--- src/rtl/spike_event_encoder.sv ---
// Spike vector FIFO plus IDLE/LOAD/SEND serialiser that emits one AER packet per set bit, lowest index first.
// Build option: define SPIKE_TIMESTAMP_EN to tag each vector with a timestep and expose event_timestep.
module spike_event_encoder #(
  parameter int N_NEURONS  = 16,
  parameter int ADDR_W     = 4,
  parameter int FIFO_DEPTH = 4,
  parameter int TS_W       = 8
) (
  input  logic                        clock,
  input  logic                        reset,
  input  logic [N_NEURONS-1:0]        spike_in,
  input  logic                        spike_valid,
  output logic [ADDR_W-1:0]           event_addr,
  output logic                        event_valid,
  input  logic                        event_ready,
  output logic                        busy,
  output logic                        overflow,
  output logic [$clog2(FIFO_DEPTH):0] fifo_count
`ifdef SPIKE_TIMESTAMP_EN
  ,
  output logic [TS_W-1:0]             event_timestep
`endif
);
  localparam int PTR_W = $clog2(FIFO_DEPTH);
  localparam int CNT_W = PTR_W + 1;

  if (ADDR_W != $clog2(N_NEURONS)) begin : g_bad_addr_w
    $error("ADDR_W must equal log2(N_NEURONS)");
  end
  if (FIFO_DEPTH < 2 || (FIFO_DEPTH & (FIFO_DEPTH - 1)) != 0) begin : g_bad_depth
    $error("FIFO_DEPTH must be a power of two >= 2");
  end
  if (TS_W < 1) begin : g_bad_ts_w
    $error("TS_W must be at least 1");
  end

  typedef enum logic [1:0] {S_IDLE, S_LOAD, S_SEND} state_t;

  state_t               r_state;
  state_t               w_state_next;
  logic [N_NEURONS-1:0] r_mem [FIFO_DEPTH];
  logic [PTR_W-1:0]     r_wr_ptr;
  logic [PTR_W-1:0]     r_rd_ptr;
  logic [CNT_W-1:0]     r_count;
  logic [N_NEURONS-1:0] r_pending;
  logic                 r_overflow;
  logic                 w_push_req;
  logic                 w_push;
  logic                 w_pop;
  logic                 w_full;
  logic                 w_empty;
  logic                 w_accept;
  logic                 w_last;
  logic [N_NEURONS-1:0] w_pending_cleared;
  logic [ADDR_W-1:0]    w_low_idx;

  assign w_full     = (r_count == CNT_W'(FIFO_DEPTH));
  assign w_empty    = (r_count == '0);
  assign w_pop      = (r_state == S_LOAD);
  assign w_push_req = spike_valid && (spike_in != '0);
  // A full FIFO still accepts a vector on the cycle its head is popped.
  assign w_push     = w_push_req && (!w_full || w_pop);
  assign w_accept   = event_valid && event_ready;

  // Clearing the lowest set bit: x & (x - 1).
  assign w_pending_cleared = r_pending & (r_pending - 1'b1);
  assign w_last            = (w_pending_cleared == '0);

  always_comb begin
    w_low_idx = '0;
    for (int i = N_NEURONS - 1; i >= 0; i--) begin
      if (r_pending[i]) w_low_idx = ADDR_W'(i);
    end
  end

  always_ff @(posedge clock) begin
    if (w_push) r_mem[r_wr_ptr] <= spike_in;
  end

  always_ff @(posedge clock) begin
    if (reset) begin
      r_wr_ptr   <= '0;
      r_rd_ptr   <= '0;
      r_count    <= '0;
      r_overflow <= 1'b0;
    end else begin
      if (w_push) r_wr_ptr <= r_wr_ptr + 1'b1;
      if (w_pop)  r_rd_ptr <= r_rd_ptr + 1'b1;
      r_count <= r_count + CNT_W'(w_push) - CNT_W'(w_pop);
      if (w_push_req && !w_push) r_overflow <= 1'b1;
    end
  end

  always_ff @(posedge clock) begin
    if (reset) begin
      r_pending <= '0;
    end else if (w_pop) begin
      r_pending <= r_mem[r_rd_ptr];
    end else if (w_accept) begin
      r_pending <= w_pending_cleared;
    end
  end

`ifdef SPIKE_TIMESTAMP_EN
  logic [TS_W-1:0] r_ts;
  logic [TS_W-1:0] r_pend_ts;
  logic [TS_W-1:0] r_ts_mem [FIFO_DEPTH];

  always_ff @(posedge clock) begin
    if (w_push) r_ts_mem[r_wr_ptr] <= r_ts;
  end

  // Every strobe advances time, including empty and dropped vectors.
  always_ff @(posedge clock) begin
    if (reset) begin
      r_ts      <= '0;
      r_pend_ts <= '0;
    end else begin
      if (spike_valid) r_ts <= r_ts + 1'b1;
      if (w_pop)       r_pend_ts <= r_ts_mem[r_rd_ptr];
    end
  end

  assign event_timestep = r_pend_ts;
`endif

  always_ff @(posedge clock) begin
    if (reset) r_state <= S_IDLE;
    else       r_state <= w_state_next;
  end

  always_comb begin
    w_state_next = r_state;
    unique case (r_state)
      S_IDLE:  if (!w_empty) w_state_next = S_LOAD;
      S_LOAD:  w_state_next = S_SEND;
      S_SEND:  if (w_accept && w_last) w_state_next = w_empty ? S_IDLE : S_LOAD;
      default: w_state_next = S_IDLE;
    endcase
  end

  always_comb begin
    event_valid = (r_state == S_SEND);
    busy        = (r_state != S_IDLE) || !w_empty;
  end

  assign event_addr = w_low_idx;
  assign overflow   = r_overflow;
  assign fifo_count = r_count;

endmodule
--- config.mk ---
export PLATFORM = asap7
export DESIGN_NAME = spike_event_encoder
export DESIGN_NICKNAME = d
export VERILOG_FILES = /design/src/rtl/spike_event_encoder.sv
export SDC_FILE = /design/constraint.sdc
export NUM_CORES = 1
export LEC_CHECK = 0
export BUFFER_PORTS_ARGS = -buffer_cell BUFx2_ASAP7_75t_R
export CAP_MARGIN = 20
export CORE_MARGIN = 3
export CORE_UTILIZATION = 45
export CORNER = TC
export CTS_BUF_LIST = BUFx4_ASAP7_75t_R BUFx8_ASAP7_75t_R BUFx16f_ASAP7_75t_R
export DETAILED_ROUTE_END_ITERATION = 7
export GPL_TIMING_DRIVEN = 1
export PLACE_DENSITY = 0.63
export SLEW_MARGIN = 10
export SYNTH_ARGS = -nofsm -noshare
export SYNTH_HDL_FRONTEND = slang
export SYNTH_SLANG_ARGS = --single-unit
export TNS_END_PERCENT = 50
--- constraint.sdc ---
# times in ps, capacitances in fF
create_clock -name clock -period 445 [get_ports clock]
set_input_delay 44.5 -clock clock [delete_from_list [all_inputs] [get_ports clock]]
set_output_delay 44.5 -clock clock [all_outputs]
set_load 3 [all_outputs]
=== Yosys cells after proc, flatten, opt, wreduce, memory -nomap -nowiden ===
Memory sizes are Yosys's and may differ from the RTL's. A register that Yosys moved wholly into a read port is not among the register bits.
Index checks and enable logic that the tools add are counted.
W data, S select, Z words.

* Register bits after elaboration: 26
* Bits in writable memories: 64
* Input port bits: 20
* Output and inout port bits: 10
* Word-level logic and storage cells: 61
* Memories: 1

{| class="wikitable"
|+ Memories
! name !! depth !! bits a word !! read ports !! clocked after memory_dff !! write ports !! RTL line !! text
|-
| r_mem || 4 || 16 || 1 || 1 || 1 || 41 || <nowiki>logic [N_NEURONS-1:0] r_mem [FIFO_DEPTH];</nowiki>
|}

* Add/sub/neg operators: 5
* Equal/unequal tests: 5
* Multiplexer cells: 26
* Bitwise operators: 1
* Reductions and logical operators: 17

{| class="wikitable"
|+ Operators with widths
! kind !! number
|-
| $mux W4 || 16
|-
| $mux W16 || 2
|-
| $and A16 B16 Y16 || 1
|-
| $logic_not A16 Y1 || 1
|-
| $reduce_bool A16 Y1 || 1
|-
| $sub A16 B1 Y16 const B || 1
|-
| $mux W2 || 4
|-
| $pmux W2 S3 || 1
|-
| $logic_and A1 B1 Y1 || 5
|-
| $add A2 B1 Y2 const B || 2
|-
| $reduce_bool A2 Y1 || 2
|-
| $add A3 B1 Y3 || 1
|-
| $eq A3 B3 Y1 const B || 1
|-
| $logic_not A1 Y1 || 3
|-
| $logic_not A3 Y1 || 1
|-
| $mux W1 || 3
|-
| $sub A3 B1 Y3 || 1
|-
| $eq A2 B1 Y1 const B || 1
|-
| $eq A2 B2 Y1 const B || 1
|-
| $logic_not A2 Y1 || 1
|-
| $logic_or A1 B1 Y1 || 2
|-
| $ne A2 B1 Y1 const B || 1
|-
| $ne A2 B2 Y1 const B || 1
|-
| $reduce_and A2 Y1 || 1
|}

=== Longest topological paths before layout ===
Gate-level depths: netlist (run 1).

* Word-level depth: 16
* Depth in mapped cells: 9
* Mapped depth without buffers: 9

=== Worst setup path after synthesis (run 1) ===
Ideal clock, no wire load.

* Kind: input -> register
* From: input spike_in[13]
* To: register r_count[2], in the netlist fifo_count[2]
* Library setup time: 17.3 ps
* Data arrival time: 332.6 ps
* Data required time: 427.7 ps
* Slack: 95.2 ps
* Stages: 9
* Buffers on the path: 0
* Cells stage by stage: OR4x1 OR5x1 OA211x2 AO21x1 AND2x2 FAx1 XNOR2x2 XNOR2x2 AND2x2

* Longest elaborated chain between the ends: 5

{| class="wikitable"
|+ RTL lines
! what !! RTL line !! text
|-
| from (decl) || 11 || <nowiki>input logic [N_NEURONS-1:0] spike_in,</nowiki>
|-
| $reduce_bool A16 Y1 || 60 || <nowiki>assign w_push_req = spike_valid && (spike_in != '0);</nowiki>
|-
| $logic_and A1 B1 Y1 || 60 ||
|-
| $logic_and A1 B1 Y1 || 62 || <nowiki>assign w_push = w_push_req && (!w_full || w_pop);</nowiki>
|-
| $add A3 B1 Y3 || 89 || <nowiki>r_count <= r_count + CNT_W'(w_push) - CNT_W'(w_pop);</nowiki>
|-
| $sub A3 B1 Y3 || 89 ||
|-
| to (signal assigned) || 89 ||
|-
| to (decl) || 44 || <nowiki>logic [CNT_W-1:0] r_count;</nowiki>
|}

Every way passes these cells.
A chain may end at the register's enable or synchronous reset.

=== Worst setup path in the final report (run 1) ===
* From: register r_state[0]
* To: register r_count[2], in the netlist fifo_count[2]

* Longest elaborated chain between the ends: 5

{| class="wikitable"
|+ RTL lines
! what !! RTL line !! text
|-
| from (decl) || 39 || <nowiki>state_t r_state;</nowiki>
|-
| from (signal assigned) || 129 || <nowiki>else r_state <= w_state_next;</nowiki>
|-
| $eq A2 B1 Y1 * || 59 || <nowiki>assign w_pop = (r_state == S_LOAD);</nowiki>
|-
| $logic_or A1 B1 Y1 || 62 ||
|-
| $logic_and A1 B1 Y1 || 62 ||
|-
| $add A3 B1 Y3 || 89 ||
|-
| $sub A3 B1 Y3 * || 89 ||
|}

Every way passes the cells marked *; elsewhere a longest branch is shown, timed or not.

==> results.yml, run 1 <==
drt:
  dr.pass1.iters: 4
  routedWlPerCell_um: 2.06
  vias: 4349
  drtAntennaViolNets: 0
  wl_m2_um: 561
  remaining_drc_errors: 0
  routed_wl_mm: 1.29
  wl_m4_um: 85
  drt_iter0_drc: 99
  vias_per_cell: 6.93
  route.m3.wl_um: 597
clock_tree:
  numCtsBuffers: 9
  clk_pin_slew_worst_paths_ps: 26
  cts_buffer_depth: 2
  tritoncts: "done"
  clk_latency_ps: 65
  cts-root-buf: "BUFx4"
  clock_sinks: 92
  htreeDepth: 3
timing:
  final.setup.worst_slack_ps: 80.2
  setup_tns_ps: 0
  max-slew-margin-rel_pct: 48.0
  setup_viol: 0
  rsz0062_at_grt: "false"
  worstMarginPinSlew_ps: 166
  finalCritPeriodShare_pct: 82.0
  hold_violations: 0
  finalClockSkew_ps: 4.62
  clock.fmax_ghz: 2.74
  period_needed_ps: 365
  drv_slew: 0
power:
  p_leak_nw: 58.6
  power_density_nw_per_um2: 19000
  swShare_pct: 36.2
  p_comb_share_pct: 49.1
  ir_drop_mv: 4.50
  p_clk_share_pct: 9.5
  p_sw_mw: 0.485
  seq_power_share_pct: 41.4
  p_int_mw: 0.852
finish:
  finalNetCount: 559
  fillers: 784
  seqCellArea_um2: 26.8
  synthToLayoutAreaGrowth_pct: 6.43
  drive_gt1_share_pct: 29.0
  multi_input_comb_area_um2: 34.2
  antenna_cells: 0
  final_common_cell: "DFFHQNx1"
  layout_common_cells: "92 x DFFHQNx1, 70 x AO21x1, 55 x NAND2x1"
grt:
  grt_overflow: 0
  grt_pass1_vias: 3859
  grt_pass1_wl_mm: 2.03
  grt_max_degree: 33
  grt_usage_pct: 4.87
floorplanning:
  fp.dieW_um: 18.1
  die_area_um2: 328
  initial_core_util_pct: 47.2
  fp.coreArea_um2: 140
  num_rows: 43
  die_y_um: 18.1
  io_pins: 30
placed_design:
  io_buffers: 29
  finalWeightedCongestion: 0.556
  dpl.hpwl_um: 936
  place_ws_ps: 50.8
yosys:
  synthesis.instances: 521
  synth_area_um2: 66.0
  synth_seq_area_share_pct: 40.6
  ys_seq_elements: 92
  synth_cell_types: 33
  ys_async_sr_fraction_pct: 0
  syn_area_per_cell_um2: 0.127
  synth_fp_nets: 542
  ys.flop_type: "DFFHQNx1"
  yosysWarnings: 1
critical_path:
  arrival_ps: 417
  crit_path_max_fanout: 19
  cpPeakStageDelay_ps: 74
  cp_slowest_cell: "DFFHQNx1"
  crit_type: "flop to flop"
  endpoint_kind: "flop"
  crit_required_ps: 497
  path_cells: "INVx1 -> AND2x2 -> BUFx3 -> AO21x1 -> AND2x2 -> FAx1 -> XNOR2x2 -> XNOR2x2 -> AND2x2"
  r2r_setup_slack_ps: 80
  worst-path-buf-inv: 2
  cpLargestDelayFamily: "simple AND/OR/NAND/NOR gates"
  crit_top_cell: "AND2x2"
  start_kind: "flop"
worst_hold_path:
  hold_path_class: "primary input to flop"
job:
  maxCapViolations: 0
outcome:
  outcome: "finished clean"
## Yosys cell counts (3+ instances only)
cell type	number	area, um2
AO21x1	70	6.12
OA211x2	29	3.38
XNOR2x2	4	0.642
NAND2x1	55	4.81
OR3x1	13	1.14
MAJx2	3	0.394
OA21x2	24	2.45
AND3x1	19	1.66
AOI21x1	13	1.52
NOR2x1	28	2.45
OR5x1	3	0.350
OR4x1	3	0.306
OAI21x1	19	2.22
BUFx2	27	1.97
BUFx3	5	0.437
AND2x2	35	3.06
INVx1	49	2.14
AND4x1	12	1.22
AO221x1	3	0.437
DFFHQNx1	92	26.8
## worst paths after layout
path / startpoint / endpoint / cells after the start
worst max-delay path: r_state[0]$_SDFFE_PP0P_ / fifo_count[2]$_SDFF_PP0_ / 9
worst min-delay path: spike_in[13] / r_mem[2][13]$_DFFE_PP_ / 2
worst max register to register: r_state[0]$_SDFFE_PP0P_ / fifo_count[2]$_SDFF_PP0_ / 9
worst min register to register: r_mem[0][7]$_DFFE_PP_ / r_mem[0][7]$_DFFE_PP_ / 1
## what timing repair did
action,4_1_cts,5_1_grt
setup buffers,0,0
hold buffers,0,3
gates resized for setup,0,0
hold endpoints to repair,0,6
## cell families (layout without fill, tap and decap cells)
kind of cell | count (synthesis) | after routing | synth area share [%]
and+or+nand+nor | 170 | 170 | 23.1
adders and majority gates | 4 | 4 | 0.906
DFF | 92 | 92 | 40.6
xor gates and xnor gates | 5 | 5 | 1.21
AOI/OAI and AO/OA | 167 | 167 | 26.7
buffers and inverters | 83 | 104 | 7.51
## cell type report
class	count	area share, %
Multi-Input combinational cell	346	48.7
Sequential cell	92	38.2
Timing Repair Buffer	40	4.48
Tap cell	86	3.57
Inverter	49	3.05
Clock buffer	12	1.74
Clock inverter	3	0.249
## through the flow
stage / utilization (%) / area (um2) / cells / power (mW) / hold slack (ps)
finish: 50.2 / 70.2 / 628 / 1.34 / 5.32
global route: 50.2 / 70.2 / 628 / 1.39 / 1.26
CTS: 50.1 / 70.0 / 625 / 1.34 / 0.682
detailed placement: 49.1 / 68.6 / 610 / 1.22 / 51.3
global placement: 49.1 / 68.6 / 610 / 1.22 / 51.0
floorplan: - / 66.0 / 521 / 1.15 / 49.7
## state kept, by name, summed over array words and instances, names as in the netlist, named ones only
| signal | flops |
|---|---|
| overflow | 1 |
| r_wr_ptr | 2 |
| r_pending | 16 |
| r_state | 2 |
| fifo_count | 3 |
| r_mem | 64 |
| r_rd_ptr | 2 |
## power by group through the flow
stage / sequential (mW) / combinational (mW) / clock (mW)
CTS: 0.554 / 0.660 / 0.129
global placement: 0.565 / 0.655 / 0
finish: 0.553 / 0.656 / 0.128
floorplan: 0.540 / 0.606 / 0
global route: 0.561 / 0.692 / 0.137
detailed placement: 0.566 / 0.658 / 0
## routing by layer
layer / vias to the layer above / track usage, % / share of wire [%]
M1: 1803 / - / -
M2: 2384 / 11.3 / 43
M3: 130 / 8.91 / 46
M4: 32 / 1.61 / 6.6
M5: 0 / 1.91 / 3.6
M6: 0 / 0 / 0
M7: - / 0 / 0
Note: power is estimated with default switching activity, not from simulation.
==> inputs of run 2 (changes only) <==
Clock period 445 ps to 341 ps, I/O delays scaled along.
==> run 2 against run 1 <==
Effect of this change:
- sequential cell count unchanged
- hold slack better by 1.6 ps
- register-to-register slack worse by 59 ps
- first-iteration DRC count decreased by 34%
- critical endpoint is now event_addr[1]
- clock power is 46% higher
- total power up 36%
- setup slack worse by 72 ps
- wire length grew 4.2%
- critical path type is now flop to primary output
==> results.yml, run 2 (synthesis results as in run 1) <==
critical_path:
  crit_type: "flop to primary output"
  crit_required_ps: 307
  reg2reg_from: "fifo_count[0]$_SDFF_PP0_"
  crit_path_max_fanout: 7
  r2r_setup_slack_ps: 21
  r2r_end: "fifo_count[2]$_SDFF_PP0_"
  start_kind: "flop"
  endpoint_kind: "primary output"
  arrival_ps: 299
  rr_worst_depth: 9
outcome:
  outcome: "finished clean"
worst_hold_path:
  min-delay-start: "spike_in[11]"
  min_to: "r_mem[0][11]$_DFFE_PP_"
  holdPathStages: 3
  hold_path_class: "primary input to flop"
finish:
  fillers: 756
  drive_gt1_share_pct: 33.8
  finalNetCount: 596
  largest_register_ffs: 64
  layout_common_cells: "91 x DFFHQNx1, 70 x AO21x1, 55 x NAND2x1"
  synthToLayoutAreaGrowth_pct: 12.0
  fin_util_pct: 52.9
  antenna_cells: 0
  regMostFlops: "r_mem"
  final_common_cell: "DFFHQNx1"
clock_tree:
  clk_latency_ps: 66
  post-cts-setup-buffers: 0
  htreeDepth: 3
  clock_sinks: 92
  cts_buffer_depth: 2
  clk_pin_slew_worst_paths_ps: 27
  cts-root-buf: "BUFx4"
  numCtsBuffers: 9
  tritoncts: "done"
timing:
  drv_slew: 0
  hold_violations: 0
  clock.fmax_ghz: 3.00
  setup_tns_ps: 0
  finalCritPeriodShare_pct: 97.6
  rsz0062_at_grt: "false"
  hold_ws_ps: 6.93
  max-slew-margin-rel_pct: 53.2
  period_needed_ps: 333
  setup_viol: 0
  finalClockSkew_ps: 4.42
  worstMarginPinSlew_ps: 150
floorplanning:
  die_area_um2: 328
  fp.dieW_um: 18.1
  initial_core_util_pct: 47.2
  fp.coreArea_um2: 140
  num_rows: 43
  io_pins: 30
  die_y_um: 18.1
drt:
  vias_per_cell: 6.88
  vias: 4579
  routedWlPerCell_um: 2.02
  drt_iter0_drc: 65
  dr.pass1.iters: 4
  remaining_drc_errors: 0
  drtAntennaViolNets: 0
  routed_wl_mm: 1.35
power:
  power_density_nw_per_um2: 24500
  p_leak_nw: 64.8
  ir_drop_mv: 6.13
placed_design:
  io_buffers: 29
  dpl.hpwl_um: 976
  finalWeightedCongestion: 0.559
job:
  maxCapViolations: 0
grt:
  grt_overflow: 0
  grt_usage_pct: 5.01
  grt_pass1_wl_mm: 2.10
  grt_max_degree: 38
  grt_pass1_vias: 4175
==> run 2: cell types whose count changed in the layout (fill, tap and decap cells not counted) <==
cell | before | now
BUFx3 | 6 | 36
BUFx2 | 32 | 36
BUFx4 | 12 | 9
BUFx6f | 2 | 5
BUFx8 | 0 | 3
INVx3 | 0 | 2
DFFHQNx1 | 92 | 91
DFFHQNx2 | 0 | 1
INVx2 | 3 | 2
==> run 2: through the flow <==
stage                     std cells  cell area (um2)  power, mW  setup WS (ps)
after CTS                       666             73.9       1.82           2.86
after detailed placement        642             71.6       1.64          -20.4
after floorplan                 521             66.0       1.50          0.638
after global placement          642             71.6       1.64          -18.5
final                           666             73.9       1.81           8.16
after global routing            666             73.9       1.88          0.647
==> run 2: where the power goes <==
part	internal (mW)	leakage, nW	switching, mW
sequential	0.589	20.9	0.100
combinational	0.496	41.8	0.441
clock	0.0808	2.05	0.106
total	1.17	64.8	0.647
==> run 2: cell type report <==
| class | instances | area [um2] | area share (%) |
|---|---|---|---|
| timing repair buffer | 77 | 6.50 | 8.80 |
| multi-input combinational | 346 | 34.2 | 46.3 |
| clock buffer | 12 | 1.44 | 1.95 |
| tap | 86 | 2.51 | 3.39 |
| inverter | 49 | 2.14 | 2.90 |
| sequential | 92 | 26.8 | 36.3 |
| clock inverter | 4 | 0.262 | 0.355 |
==> run 2: worst max path at each step <==
stage / from / to / slack, ps / depth (start not counted)
floorplan: r_state[0]$_SDFFE_PP0P_ / fifo_count[2]$_SDFF_PP0_ / 0.6 / 9
global placement: spike_in[13] / fifo_count[2]$_SDFF_PP0_ / -19 / 10
finish: r_pending[13]$_SDFFE_PP0P_ / event_addr[1] / 8 / 5
detailed placement: spike_in[13] / fifo_count[2]$_SDFF_PP0_ / -20 / 10
CTS: r_pending[13]$_SDFFE_PP0P_ / event_addr[1] / 3 / 5
global route: r_pending[13]$_SDFFE_PP0P_ / event_addr[1] / 0.6 / 5
==> run 2: metal layers <==
layer | vias to the layer above | track usage [%] | wire (um) | part of all wire, %
M1 | 1878 | - | - | -
M2 | 2490 | 11.4 | 570 | 42
M3 | 179 | 9.54 | 629 | 47
M4 | 32 | 1.44 | 98 | 7.3
M5 | 0 | 2.05 | 47 | 3.5
M6 | 0 | 0 | 0 | 0
M7 | - | 0 | 0 | 0
==> run 2: what timing repair did <==
item / in CTS / in global routing
hold endpoints to repair: 32 / 0
setup endpoints to repair: 0 / 2
hold buffers: 8 / 0
gates resized for setup: 0 / 2
==> run 2: worst max-delay path: stages (launching register included) <==
cell      delay (ps)
DFFHQNx2          79
OA211x2           50
OA21x2            25
OA21x2            23
OA211x2           30
BUFx2             25
